===== config.mk =====
export PLATFORM = ihp-sg13g2
export DESIGN_NAME = serial_adder
export DESIGN_NICKNAME = d
export VERILOG_FILES = /design/src/rtl/serial_adder.sv
export SDC_FILE = /design/constraint.sdc
export NUM_CORES = 1
export LEC_CHECK = 0
export BUFFER_PORTS_ARGS = -buffer_cell sg13g2_buf_2
export CAP_MARGIN = 20
export CORE_AREA = 20 20 83 86
export CTS_CLUSTER_SIZE = 7
export DETAILED_ROUTE_END_ITERATION = 10
export DIE_AREA = 0 0 103 106
export PLACE_DENSITY = 0.78
export SLEW_MARGIN = 40
export SYNTH_ARGS = -nofsm -noshare
export SYNTH_HDL_FRONTEND = slang
export SYNTH_SLANG_ARGS = --single-unit

===== constraint.sdc =====
create_clock -name clk -period 2.5 [get_ports clk]
set_input_delay 0 -clock clk [delete_from_list [all_inputs] [get_ports clk]]
set_output_delay 0 -clock clk [all_outputs]
set_load 0.03 [all_outputs]

===== src/rtl/serial_adder.sv =====
// Bit-serial WIDTH-bit adder: one full-adder cell and a carry flop resolve
// one bit per clock. Result is {carry_out, sum bits} with a one-cycle done.
module serial_adder #(
  parameter int WIDTH = 5,
  parameter int CNT_W = 3
) (
  input  logic             clk,
  input  logic             rst_n,
  input  logic             start,
  input  logic [WIDTH-1:0] a,
  input  logic [WIDTH-1:0] b,
  input  logic             carry_in,
  output logic             busy,
  output logic             done,
  output logic [WIDTH:0]   sum
);

  typedef enum logic [1:0] {
    IDLE = 2'd0,
    RUN  = 2'd1,
    DONE = 2'd2
  } state_t;

  localparam logic [CNT_W-1:0] LAST_BIT = CNT_W'(WIDTH - 1);

  state_t           state_q, state_d;
  logic [WIDTH-1:0] a_sh_q, a_sh_d;
  logic [WIDTH-1:0] b_sh_q, b_sh_d;
  logic [WIDTH-1:0] r_sh_q, r_sh_d;
  logic             carry_q, carry_d;
  logic [CNT_W-1:0] cnt_q, cnt_d;
  logic [WIDTH:0]   sum_q, sum_d;
  logic             s_bit;

  // Carry-out of a full adder: set when at least two inputs are set.
  function automatic logic majority(input logic x, input logic y, input logic z);
    return (x & y) | (x & z) | (y & z);
  endfunction

  // Next-state, datapath update and completion capture.
  always_comb begin
    state_d = state_q;
    a_sh_d  = a_sh_q;
    b_sh_d  = b_sh_q;
    r_sh_d  = r_sh_q;
    carry_d = carry_q;
    cnt_d   = cnt_q;
    sum_d   = sum_q;
    s_bit   = a_sh_q[0] ^ b_sh_q[0] ^ carry_q;

    case (state_q)
      IDLE, DONE: begin
        // DONE accepts a new request on its only edge so back-to-back
        // operations cost WIDTH+1 cycles each.
        if (start) begin
          a_sh_d  = a;
          b_sh_d  = b;
          carry_d = carry_in;
          cnt_d   = '0;
          state_d = RUN;
        end else begin
          state_d = IDLE;
        end
      end
      RUN: begin
        carry_d = majority(a_sh_q[0], b_sh_q[0], carry_q);
        a_sh_d  = a_sh_q >> 1;
        b_sh_d  = b_sh_q >> 1;
        r_sh_d  = {s_bit, r_sh_q[WIDTH-1:1]};
        cnt_d   = cnt_q + 1'b1;
        if (cnt_q == LAST_BIT) begin
          sum_d   = {carry_d, r_sh_d};
          state_d = DONE;
        end
      end
      default: state_d = IDLE;
    endcase
  end

  // State and datapath registers; reset discards any operation in flight.
  always_ff @(posedge clk or negedge rst_n) begin
    if (!rst_n) begin
      state_q <= IDLE;
      a_sh_q  <= '0;
      b_sh_q  <= '0;
      r_sh_q  <= '0;
      carry_q <= 1'b0;
      cnt_q   <= '0;
      sum_q   <= '0;
    end else begin
      state_q <= state_d;
      a_sh_q  <= a_sh_d;
      b_sh_q  <= b_sh_d;
      r_sh_q  <= r_sh_d;
      carry_q <= carry_d;
      cnt_q   <= cnt_d;
      sum_q   <= sum_d;
    end
  end

  // Status decode straight from the registered state.
  always_comb begin
    busy = (state_q == RUN);
    done = (state_q == DONE);
    sum  = sum_q;
  end

endmodule


==> results of run 1 <==
[per-stage QoR]
stage / worst slack [ns] / power [mW] / util (%) / instances
finish: 1.41 / 1.46 / 63.9 / 120
global route: 1.32 / 1.53 / 63.9 / 120
CTS: 1.41 / 1.47 / 63.5 / 119
detailed placement: 1.44 / 1.34 / 61.1 / 110
global placement: 1.47 / 1.33 / 61.1 / 110
floorplan: 1.72 / 1.26 / - / 87
[final cells by class]
type / count / area (µm²) / area share [%]
timing repair buffer: 30 / 283 / 11.7
clock buffer: 5 / 45.4 / 1.88
inverter: 5 / 32.7 / 1.35
sequential: 26 / 1270 / 52.8
multi-input combinational: 52 / 766 / 31.8
clock inverter: 2 / 10.9 / 0.451
[cell usage in the layout, fill, tap and decap left out]
master | Yosys | routed
o21ai_1 | 4 | 4
xnor2_1 | 2 | 2
nor2_1 | 3 | 3
nor3_1 | 1 | 1
nand2b_2 | 2 | 2
or4_1 | 1 | 1
inv_4 | 1 | 1
buf_2 | 0 | 26
inv_1 | 4 | 6
dfrbpq_1 | 26 | 26
nand3_1 | 4 | 4
a21oi_1 | 3 | 3
nor2b_1 | 2 | 2
buf_1 | 0 | 6
mux2_1 | 30 | 30
dlygate4sd3_1 | 0 | 3
[flip-flops by register name, summed over array words and instances, names as in the netlist]
signal   count
b_sh_q       5
sum          6
carry_q      1
r_sh_q       4
state_q      2
cnt_q        3
a_sh_q       5
[kinds of logic (layout without fill, tap and decap cells)]
logic type | count (synthesis) | in the layout
simple gates | 13 | 13
xor+xnor | 2 | 2
buf+inv | 9 | 42
compound gates | 7 | 7
mux | 30 | 30
flops | 26 | 26
[path summary, 6_finish.rpt]
check | slack (ns) | end | from | cells past startpoint
worst max register to register | 1.41 | b_sh_q[3] | state_q[1] | 4
worst min-delay path | 0.03 | state_q[0] | start | 3
worst min register to register | 0.30 | a_sh_q[4] | a_sh_q[4] | 2
worst max-delay path | 1.41 | b_sh_q[3] | state_q[1] | 4
max in group asynchronous | 1.62 | a_sh_q[1] | rst_n | 4
min in group asynchronous | 0.36 | sum[3] | rst_n | 2
[where the power goes]
group	internal [mW]	switching (mW)
clock network	0.0426	0.0842
logic	0.256	0.207
registers	0.801	0.0690
total	1.10	0.360
[worst register-to-register path, stage by stage, from the launching register on]
cell	delay [ns]
dfrbpq_1	0.20
nand2b_2	0.14
buf_1	0.20
buf_1	0.23
mux2_1	0.20
[layer usage]
layer | track usage (%) | vias to the layer above | part of all wire, % | wire length [µm]
Metal1 | - | 390 | - | -
Metal2 | 11.5 | 329 | 55 | 1700
Metal3 | 7.08 | 2 | 45 | 1410
Metal4 | 0 | 0 | 0.096 | 3
Metal5 | 0 | - | 0 | 0
==> impl_metrics.env, run 1 <==
export IMPL_run_status="finished, final reports clean"
export IMPL_setup_total_negative_slack_ns=0
export IMPL_worst_skew_pair_late_latency_ns=0.21
export IMPL_portion_of_netlist_area_occupied_by_mux_cells_pct=25.3
export IMPL_max_clock_freq_mhz=920
export IMPL_post_drt_wl_per_cell_um=25.9
export IMPL_post_synth_instance_area_um2=2150
export IMPL_ioPinCount=22
export IMPL_simple_logic_cell_fraction_of_the_synthesized_area_pct=6.00
export IMPL_finalWirelength_mm=3.11
export IMPL_max_slew_worst_pin_slew_ns=0.228
export IMPL_setup_violations_final=0
export IMPL_detailedPlacementHpwl_mm=2.35
export IMPL_floorplan_initialDensity_pct=56.9
export IMPL_dpl_instance_area_um2=2310
export IMPL_residual_overflow_from_global_routing=0
export IMPL_holdWs_ns=0.0326
export IMPL_global_route_wire_length_before_repair_mm=5.22
export IMPL_vias=721
export IMPL_layout_cell_area_excl_fill_um2=2410
export IMPL_worst_hold_path_type="primary input to register"
export IMPL_cts_hold_fix_buffers=2
export IMPL_cts_buffer_depth=2
export IMPL_grt_max_degree=9
export IMPL_vias_per_cell=6.01
export IMPL_cts_sink_count=26
export IMPL_worst_ep_arrival_time_ns=1.19
export IMPL_worst_path_max_delay_cell="buf_1"
export IMPL_h_tree_depth=2
export IMPL_post_synth_top_area_fraction_pct=59.3
export IMPL_n_antenna_cell=0
export IMPL_pins_over_their_fanout_limit=0
export IMPL_worst_setup_path_type="register to register"
export IMPL_drv_slew=0
export IMPL_path_clk_slew_ns=0.08
export IMPL_synth_nets=101
export IMPL_synth_compound_gate_area_share_pct=2.96
export IMPL_grt_resource_usage_total_pct=4.49
export IMPL_worst_ep_required_time_ns=2.60
export IMPL_tap_cell_count=0
export IMPL_num_nets_final=134
export IMPL_peakVddDrop_mv=2.36
export IMPL_count_of_nets_left_with_antenna_violations_after_detail_routing=0
export IMPL_yosysUniqueCellTypes=15
export IMPL_timing_critical_path_to_type="register"
export IMPL_core_rowCount=16
export IMPL_post_synth_xor_area_fraction_pct=1.35
export IMPL_via_count_of_the_first_global_routing_pass=788
export IMPL_final_min_period_over_clock_period_pct=43.5
export IMPL_seq_area_frac_synth_pct=59.3
export IMPL_final_min_period_ns=1.09
export IMPL_cp_slowest_stage_delay_ns=0.23
export IMPL_worst_slew_margin_rel_pct=90.9
export IMPL_final_hold_violation_count=0
export IMPL_chipWidth_um=103
export IMPL_firstDrtPassIters=3
export IMPL_synth_top_cells_by_count="mux2_1 (30), dfrbpq_1 (26), inv_1 (4), nand3_1 (4), o21ai_1 (4)"
export IMPL_die_height_um=106
export IMPL_pwr_density_cell_nw_per_um2=605
export IMPL_io_buffers=21
export IMPL_path_cells="nand2b_2 > buf_1 > buf_1 > mux2_1"
export IMPL_fillers=178
export IMPL_gp_congestion=0.481
export IMPL_cts_buffers=5
export IMPL_yosys_warning_total=1
export IMPL_cts_post_setup_buffers_inserted=0
export IMPL_clockRootBuffer="buf_2"
export IMPL_detail_route_drc_violations=0
export IMPL_initialDrtViolationCount=22
export IMPL_synth_top_cells_by_area="dfrbpq_1 (59%), mux2_1 (25%), buf_8 (2.2%), nand3_1 (1.7%), o21ai_1 (1.7%)"
export IMPL_synth_seq_cells=26
export IMPL_grt_antenna_before_repair=0
export IMPL_worstPathMaxFanout=8
export IMPL_post_synth_inst_count=87
export IMPL_drive_above_1_share_pct=24.2
export IMPL_syn_avg_cell_area_um2=24.7
export IMPL_synth_most_common_cell="mux2_1"
export IMPL_startpoint_type="register"
export IMPL_cts_tree="done"
export IMPL_area_growth_pct=12.2
export IMPL_design_die_area_um2=10900
export IMPL_ctsResizeCount=0
export IMPL_largest_area_contributor_in_the_synthesized_netlist="dfrbpq_1"
export IMPL_cp_top_family="buffers and inverters"
export IMPL_primary_flip_flop_cell_chosen_by_synthesis_mapping="dfrbpq_1"
export IMPL_critical_path_top_cell_by_count="buf_1"
export IMPL_timing_max_cap_violations=0
export IMPL_worst_path_buf_inv=2
export IMPL_core_area_um2=3770
export IMPL_combinational_family_with_the_most_area_after_synthesis="multiplexers"
export IMPL_unrepaired_setup_endpoints_after_global_routing="no"
export IMPL_power_leakage_nw=101
export IMPL_clock_skew_final_ns=0.00846
Note: power is estimated with default switching activity, not from simulation.
==> run 2, diff against run 1 <==
--- a/config.mk
+++ b/config.mk
@@ -7,11 +7,11 @@
 export LEC_CHECK = 0
 export BUFFER_PORTS_ARGS = -buffer_cell sg13g2_buf_2
 export CAP_MARGIN = 20
-export CORE_AREA = 20 20 83 86
+export CORE_MARGIN = 20
+export CORE_UTILIZATION = 54
 export CTS_CLUSTER_SIZE = 7
 export DETAILED_ROUTE_END_ITERATION = 10
-export DIE_AREA = 0 0 103 106
-export PLACE_DENSITY = 0.78
+export PLACE_DENSITY = 0.76
 export SLEW_MARGIN = 40
 export SYNTH_ARGS = -nofsm -noshare
 export SYNTH_HDL_FRONTEND = slang
==> constraint.sdc (replaced) <==
create_clock -name clk -period 1 [get_ports clk]
set_input_delay 0 -clock clk [delete_from_list [all_inputs] [get_ports clk]]
set_output_delay 0 -clock clk [all_outputs]
set_load 0.03 [all_outputs]
==> impl_metrics.env, run 2 (synthesized netlist as in run 1, its figures left out) <==
export IMPL_placed_cells=114
export IMPL_cts_post_setup_buffers_inserted=0
export IMPL_grt_antenna_before_repair=0
export IMPL_detail_route_drc_violations=0
export IMPL_die_height_um=103
export IMPL_vias_per_cell=5.80
export IMPL_peakVddDrop_mv=7.16
export IMPL_residual_overflow_from_global_routing=0
export IMPL_cts_sink_count=26
export IMPL_cellInternalPower_mw=2.81
export IMPL_part_of_the_total_power_dissipated_in_the_clock_network_pct=8.3
export IMPL_layout_cell_area_excl_fill_um2=2470
export IMPL_worst_ep_required_time_ns=1.08
export IMPL_layout_cells_most_common_list="mux2_1 (30), buf_2 (28), dfrbpq_1 (26)"
export IMPL_setup_violations_final=0
export IMPL_timing_critical_path_to_type="register"
export IMPL_dr_wl_metal4_um=13
export IMPL_mostFrequentLayoutCell="mux2_1"
export IMPL_share_of_the_core_filled_with_cells_in_the_final_layout_pct=69.2
export IMPL_clock_skew_final_ns=0.00886
export IMPL_power_leakage_nw=87.0
export IMPL_cp_top_family="simple AND/OR/NAND/NOR gates"
export IMPL_power_share_sequential_pct=58.6
export IMPL_pins_over_their_fanout_limit=0
export IMPL_startpoint_type="register"
export IMPL_setup_total_negative_slack_ns=0
export IMPL_core_rowCount=15
export IMPL_drv_slew=0
export IMPL_clockRootBuffer="buf_2"
export IMPL_cp_slowest_stage_delay_ns=0.35
export IMPL_worst_path_max_delay_cell="or4_1"
export IMPL_cts_tree="done"
export IMPL_timing_max_cap_violations=0
export IMPL_dpl_instance_area_um2=2360
export IMPL_path_cells="or4_1 > mux2_1"
export IMPL_core_area_um2=3570
export IMPL_worst_path_buf_inv=0
export IMPL_run_status="finished, final reports clean"
export IMPL_gp_congestion=0.474
export IMPL_initialDrtViolationCount=33
export IMPL_drive_above_1_share_pct=26.6
export IMPL_cts_buffer_depth=2
export IMPL_final_hold_violation_count=0
export IMPL_power_switching_mw=0.911
export IMPL_worstPathMaxFanout=7
export IMPL_via_count_of_the_first_global_routing_pass=801
export IMPL_final_min_period_ns=0.887
export IMPL_pwr_density_cell_nw_per_um2=1510
export IMPL_worst_setup_path_type="register to register"
export IMPL_detailedPlacementHpwl_mm=2.48
export IMPL_vias=719
export IMPL_holdWs_ns=0.0247
export IMPL_max_slew_worst_pin_slew_ns=0.219
export IMPL_ctsResizeCount=0
export IMPL_comb_power_share_pct=33.0
export IMPL_design_die_area_um2=10600
export IMPL_worst_slew_margin_rel_pct=91.3
export IMPL_worst_hold_path_type="primary input to async pin"
export IMPL_ioPinCount=22
export IMPL_area_growth_pct=14.9
export IMPL_count_of_nets_left_with_antenna_violations_after_detail_routing=0
export IMPL_wl_metal3_mm=1.40
export IMPL_grt_resource_usage_total_pct=4.62
export IMPL_fin_cells=124
export IMPL_worst_skew_pair_late_latency_ns=0.20
export IMPL_floorplan_initialDensity_pct=60.3
export IMPL_worst_ep_arrival_time_ns=0.97
export IMPL_tap_cell_count=0
export IMPL_largest_register_ff_count=6
export IMPL_highest_metal_layer_used_by_the_detailed_router="Metal4"
export IMPL_global_route_wire_length_before_repair_mm=5.19
export IMPL_placement_setup_worst_slack_ns=0.127
export IMPL_unrepaired_setup_endpoints_after_global_routing="no"
export IMPL_max_clock_freq_mhz=1130
export IMPL_path_clk_slew_ns=0.07
export IMPL_io_buffers=21
export IMPL_grt_max_degree=9
export IMPL_firstDrtPassIters=3
export IMPL_post_drt_wl_per_cell_um=25.7
export IMPL_totalPowerFinal_mw=3.72
export IMPL_finalWirelength_mm=3.19
export IMPL_num_nets_final=138
export IMPL_n_antenna_cell=0
export IMPL_wl_metal2_mm=1.77
export IMPL_final_min_period_over_clock_period_pct=88.7
export IMPL_timing_final_ws_setup_ns=0.113
export IMPL_chipWidth_um=103
export IMPL_swShare_pct=24.5
export IMPL_cts_buffers=5
export IMPL_h_tree_depth=2
[run 2: area by class of cell]
type	count	area, µm²
fill	154	1100
inverter	5	32.7
clock buffer	5	45.4
clock inverter	2	10.9
sequential	26	1270
multi-input combinational	52	766
timing repair buffer	34	339
[run 2: worst paths after layout]
kind,from,endpoint,slack [ns],cells past startpoint
max in group asynchronous,rst_n,sum[0],0.68,2
min in group clk,a[2],a_sh_q[2],0.07,3
hold reg to reg,a_sh_q[4],a_sh_q[4],0.30,2
setup reg to reg,cnt_q[0],sum[0],0.11,2
hold / removal,rst_n,r_sh_q[3],0.02,1
setup / recovery,cnt_q[0],sum[0],0.11,2
[run 2: power by group through the flow]
stage          clock network, mW  registers, mW  logic (mW)
6_report                   0.310           2.18        1.23
5_1_grt                    0.361           2.21        1.34
4_1_cts                    0.323           2.18        1.25
3_5_place_dp                   0           2.22        1.22
3_3_place_gp                   0           2.19        1.20
2_1_floorplan                  0           2.26       0.885
[run 2: what timing repair did]
action,CTS,global route
endpoints found under the hold margin,3,0
setup endpoints to repair,0,0
hold buffers,3,0
[run 2: routing by layer]
layer,up-vias,track usage [%]
Metal1,396,-
Metal2,321,11.7
Metal3,2,7.36
Metal4,0,0
Metal5,-,0
==> run 3, diff against run 2 <==
--- a/config.mk
+++ b/config.mk
@@ -7,11 +7,13 @@
 export LEC_CHECK = 0
 export BUFFER_PORTS_ARGS = -buffer_cell sg13g2_buf_2
 export CAP_MARGIN = 20
-export CORE_MARGIN = 20
-export CORE_UTILIZATION = 54
+export CELL_PAD_IN_SITES_DETAIL_PLACEMENT = 0
+export CELL_PAD_IN_SITES_GLOBAL_PLACEMENT = 2
+export CORE_UTILIZATION = 40
+export CTS_CLUSTER_DIAMETER = 50
 export CTS_CLUSTER_SIZE = 7
 export DETAILED_ROUTE_END_ITERATION = 10
-export PLACE_DENSITY = 0.76
+export PLACE_DENSITY = 0.77
 export SLEW_MARGIN = 40
 export SYNTH_ARGS = -nofsm -noshare
 export SYNTH_HDL_FRONTEND = slang
==> impl_metrics.env, run 3 (synthesized netlist as in run 1, its figures left out) <==
export IMPL_run_status="finished, final reports clean"
export IMPL_critPathLaunch="cnt_q[0]"
export IMPL_worst_slew_margin_rel_pct=90.9
export IMPL_num_nets_final=138
export IMPL_timing_final_ws_setup_ns=0.141
export IMPL_ctsResizeCount=0
export IMPL_tap_cell_count=0
export IMPL_worstPathMaxFanout=7
export IMPL_chipWidth_um=108
export IMPL_floorplan_initialDensity_pct=41.0
export IMPL_final_hold_violation_count=0
export IMPL_cts_buffer_depth=2
export IMPL_holdWs_ns=0.0490
export IMPL_placement_setup_worst_slack_ns=0.138
export IMPL_final_seq_area_um2=1270
export IMPL_wl_metal2_mm=1.67
export IMPL_cts_sink_count=26
export IMPL_mostFrequentLayoutCell="mux2_1"
export IMPL_die_height_um=108
export IMPL_vias_per_cell=5.41
export IMPL_peakVddDrop_mv=5.59
export IMPL_clock_skew_final_ns=0.00371
export IMPL_detail_route_drc_violations=0
export IMPL_area_growth_pct=14.9
export IMPL_worst_r2r_startpoint="cnt_q[0]"
export IMPL_clockRootBuffer="buf_4"
export IMPL_global_route_wire_length_before_repair_mm=4.90
export IMPL_count_of_nets_left_with_antenna_violations_after_detail_routing=0
export IMPL_cts_tree="done"
export IMPL_max_clock_freq_mhz=1160
export IMPL_pwr_density_cell_nw_per_um2=1520
export IMPL_setup_violations_final=0
export IMPL_max_slew_worst_pin_slew_ns=0.227
export IMPL_detailedPlacementHpwl_mm=2.30
export IMPL_via_count_of_the_first_global_routing_pass=783
export IMPL_initialDrtViolationCount=25
export IMPL_worst_skew_pair_late_latency_ns=0.19
export IMPL_final_min_period_over_clock_period_pct=85.9
export IMPL_grt_antenna_before_repair=0
export IMPL_power_share_sequential_pct=58.2
export IMPL_post_drt_wl_per_cell_um=23.8
export IMPL_pins_over_their_fanout_limit=0
export IMPL_swShare_pct=23.2
export IMPL_residual_overflow_from_global_routing=0
export IMPL_final_min_period_ns=0.859
export IMPL_regToRegSetupSlack_ns=0.14
export IMPL_h_tree_depth=2
export IMPL_vias=671
export IMPL_n_antenna_cell=0
export IMPL_core_area_um2=5240
export IMPL_power_leakage_nw=183
export IMPL_worst_ep_arrival_time_ns=0.93
export IMPL_timing_max_cap_violations=0
export IMPL_path_clk_slew_ns=0.04
export IMPL_drv_slew=0
export IMPL_highest_metal_layer_used_by_the_detailed_router="Metal4"
export IMPL_ioPinCount=22
export IMPL_comb_power_share_pct=31.4
export IMPL_cts_buffers=5
export IMPL_cellInternalPower_mw=2.88
export IMPL_worst_ep_required_time_ns=1.07
export IMPL_dr_wl_metal4_um=5
export IMPL_design_die_area_um2=11700
export IMPL_layout_cells_most_common_list="mux2_1 (30), dfrbpq_1 (26), buf_2 (22)"
export IMPL_cts_hold_fix_buffers=2
export IMPL_finalWirelength_mm=2.95
export IMPL_wl_metal3_mm=1.28
export IMPL_worst_setup_path_type="register to register"
export IMPL_timing_critical_path_to_type="register"
export IMPL_drive_above_1_share_pct=25.0
export IMPL_power_switching_mw=0.870
export IMPL_gp_congestion=0.460
export IMPL_grt_max_degree=9
export IMPL_worst_hold_path_type="primary input to async pin"
export IMPL_part_of_the_total_power_dissipated_in_the_clock_network_pct=10.4
export IMPL_core_rowCount=19
export IMPL_startpoint_type="register"
export IMPL_fillers=321
export IMPL_multi_input_gate_area_in_the_final_layout_um2=766
export IMPL_firstDrtPassIters=4
export IMPL_setup_total_negative_slack_ns=0
export IMPL_cts_post_setup_buffers_inserted=0
export IMPL_io_buffers=21
export IMPL_largest_register_ff_count=6
export IMPL_unrepaired_setup_endpoints_after_global_routing="no"
export IMPL_grt_resource_usage_total_pct=3.80
run 3: worst paths after layout:
path                                   to  depth (start not counted)
worst max-delay path               sum[5]                          2
worst min-delay path               sum[1]                          1
worst max register to register     sum[5]                          2
worst min register to register  b_sh_q[4]                          2
max in group asynchronous       a_sh_q[3]                          2
min in group clk                b_sh_q[3]                          3
run 3: through the flow:
step | instance area, µm² | power (mW) | util [%] | instances
global route | 2470 | 3.96 | 47.1 | 124
CTS | 2470 | 3.80 | 47.1 | 124
finish | 2470 | 3.75 | 47.1 | 124
global placement | 2350 | 3.37 | 44.9 | 115
detailed placement | 2350 | 3.39 | 44.9 | 115
floorplan | 2150 | 3.15 | - | 87
run 3: layer usage:
metal	global-route usage [%]	vias up
Metal1	-	399
Metal3	5.78	2
Metal5	0	-
Metal2	10.0	270
Metal4	0	0
run 3: worst max-delay path, stage by stage, from the launching register on:
cell	delay, ns
dfrbpq_1	0.23
or4_1	0.35
mux2_1	0.17
run 3: final cells by class:
class | instances | area share (%)
sequential | 26 | 51.6
multi-input combinational | 52 | 31.0
timing repair buffer | 34 | 12.6
clock buffer | 5 | 2.94
inverter | 5 | 1.32
clock inverter | 2 | 0.441
run 3: power groups by stage:
stage          clock network [mW]  registers, mW  logic, mW
4_1_cts                     0.412           2.19       1.20
2_1_floorplan                   0           2.26      0.885
6_report                    0.391           2.18       1.18
3_5_place_dp                    0           2.21       1.18
3_3_place_gp                    0           2.20       1.17
5_1_grt                     0.449           2.22       1.29
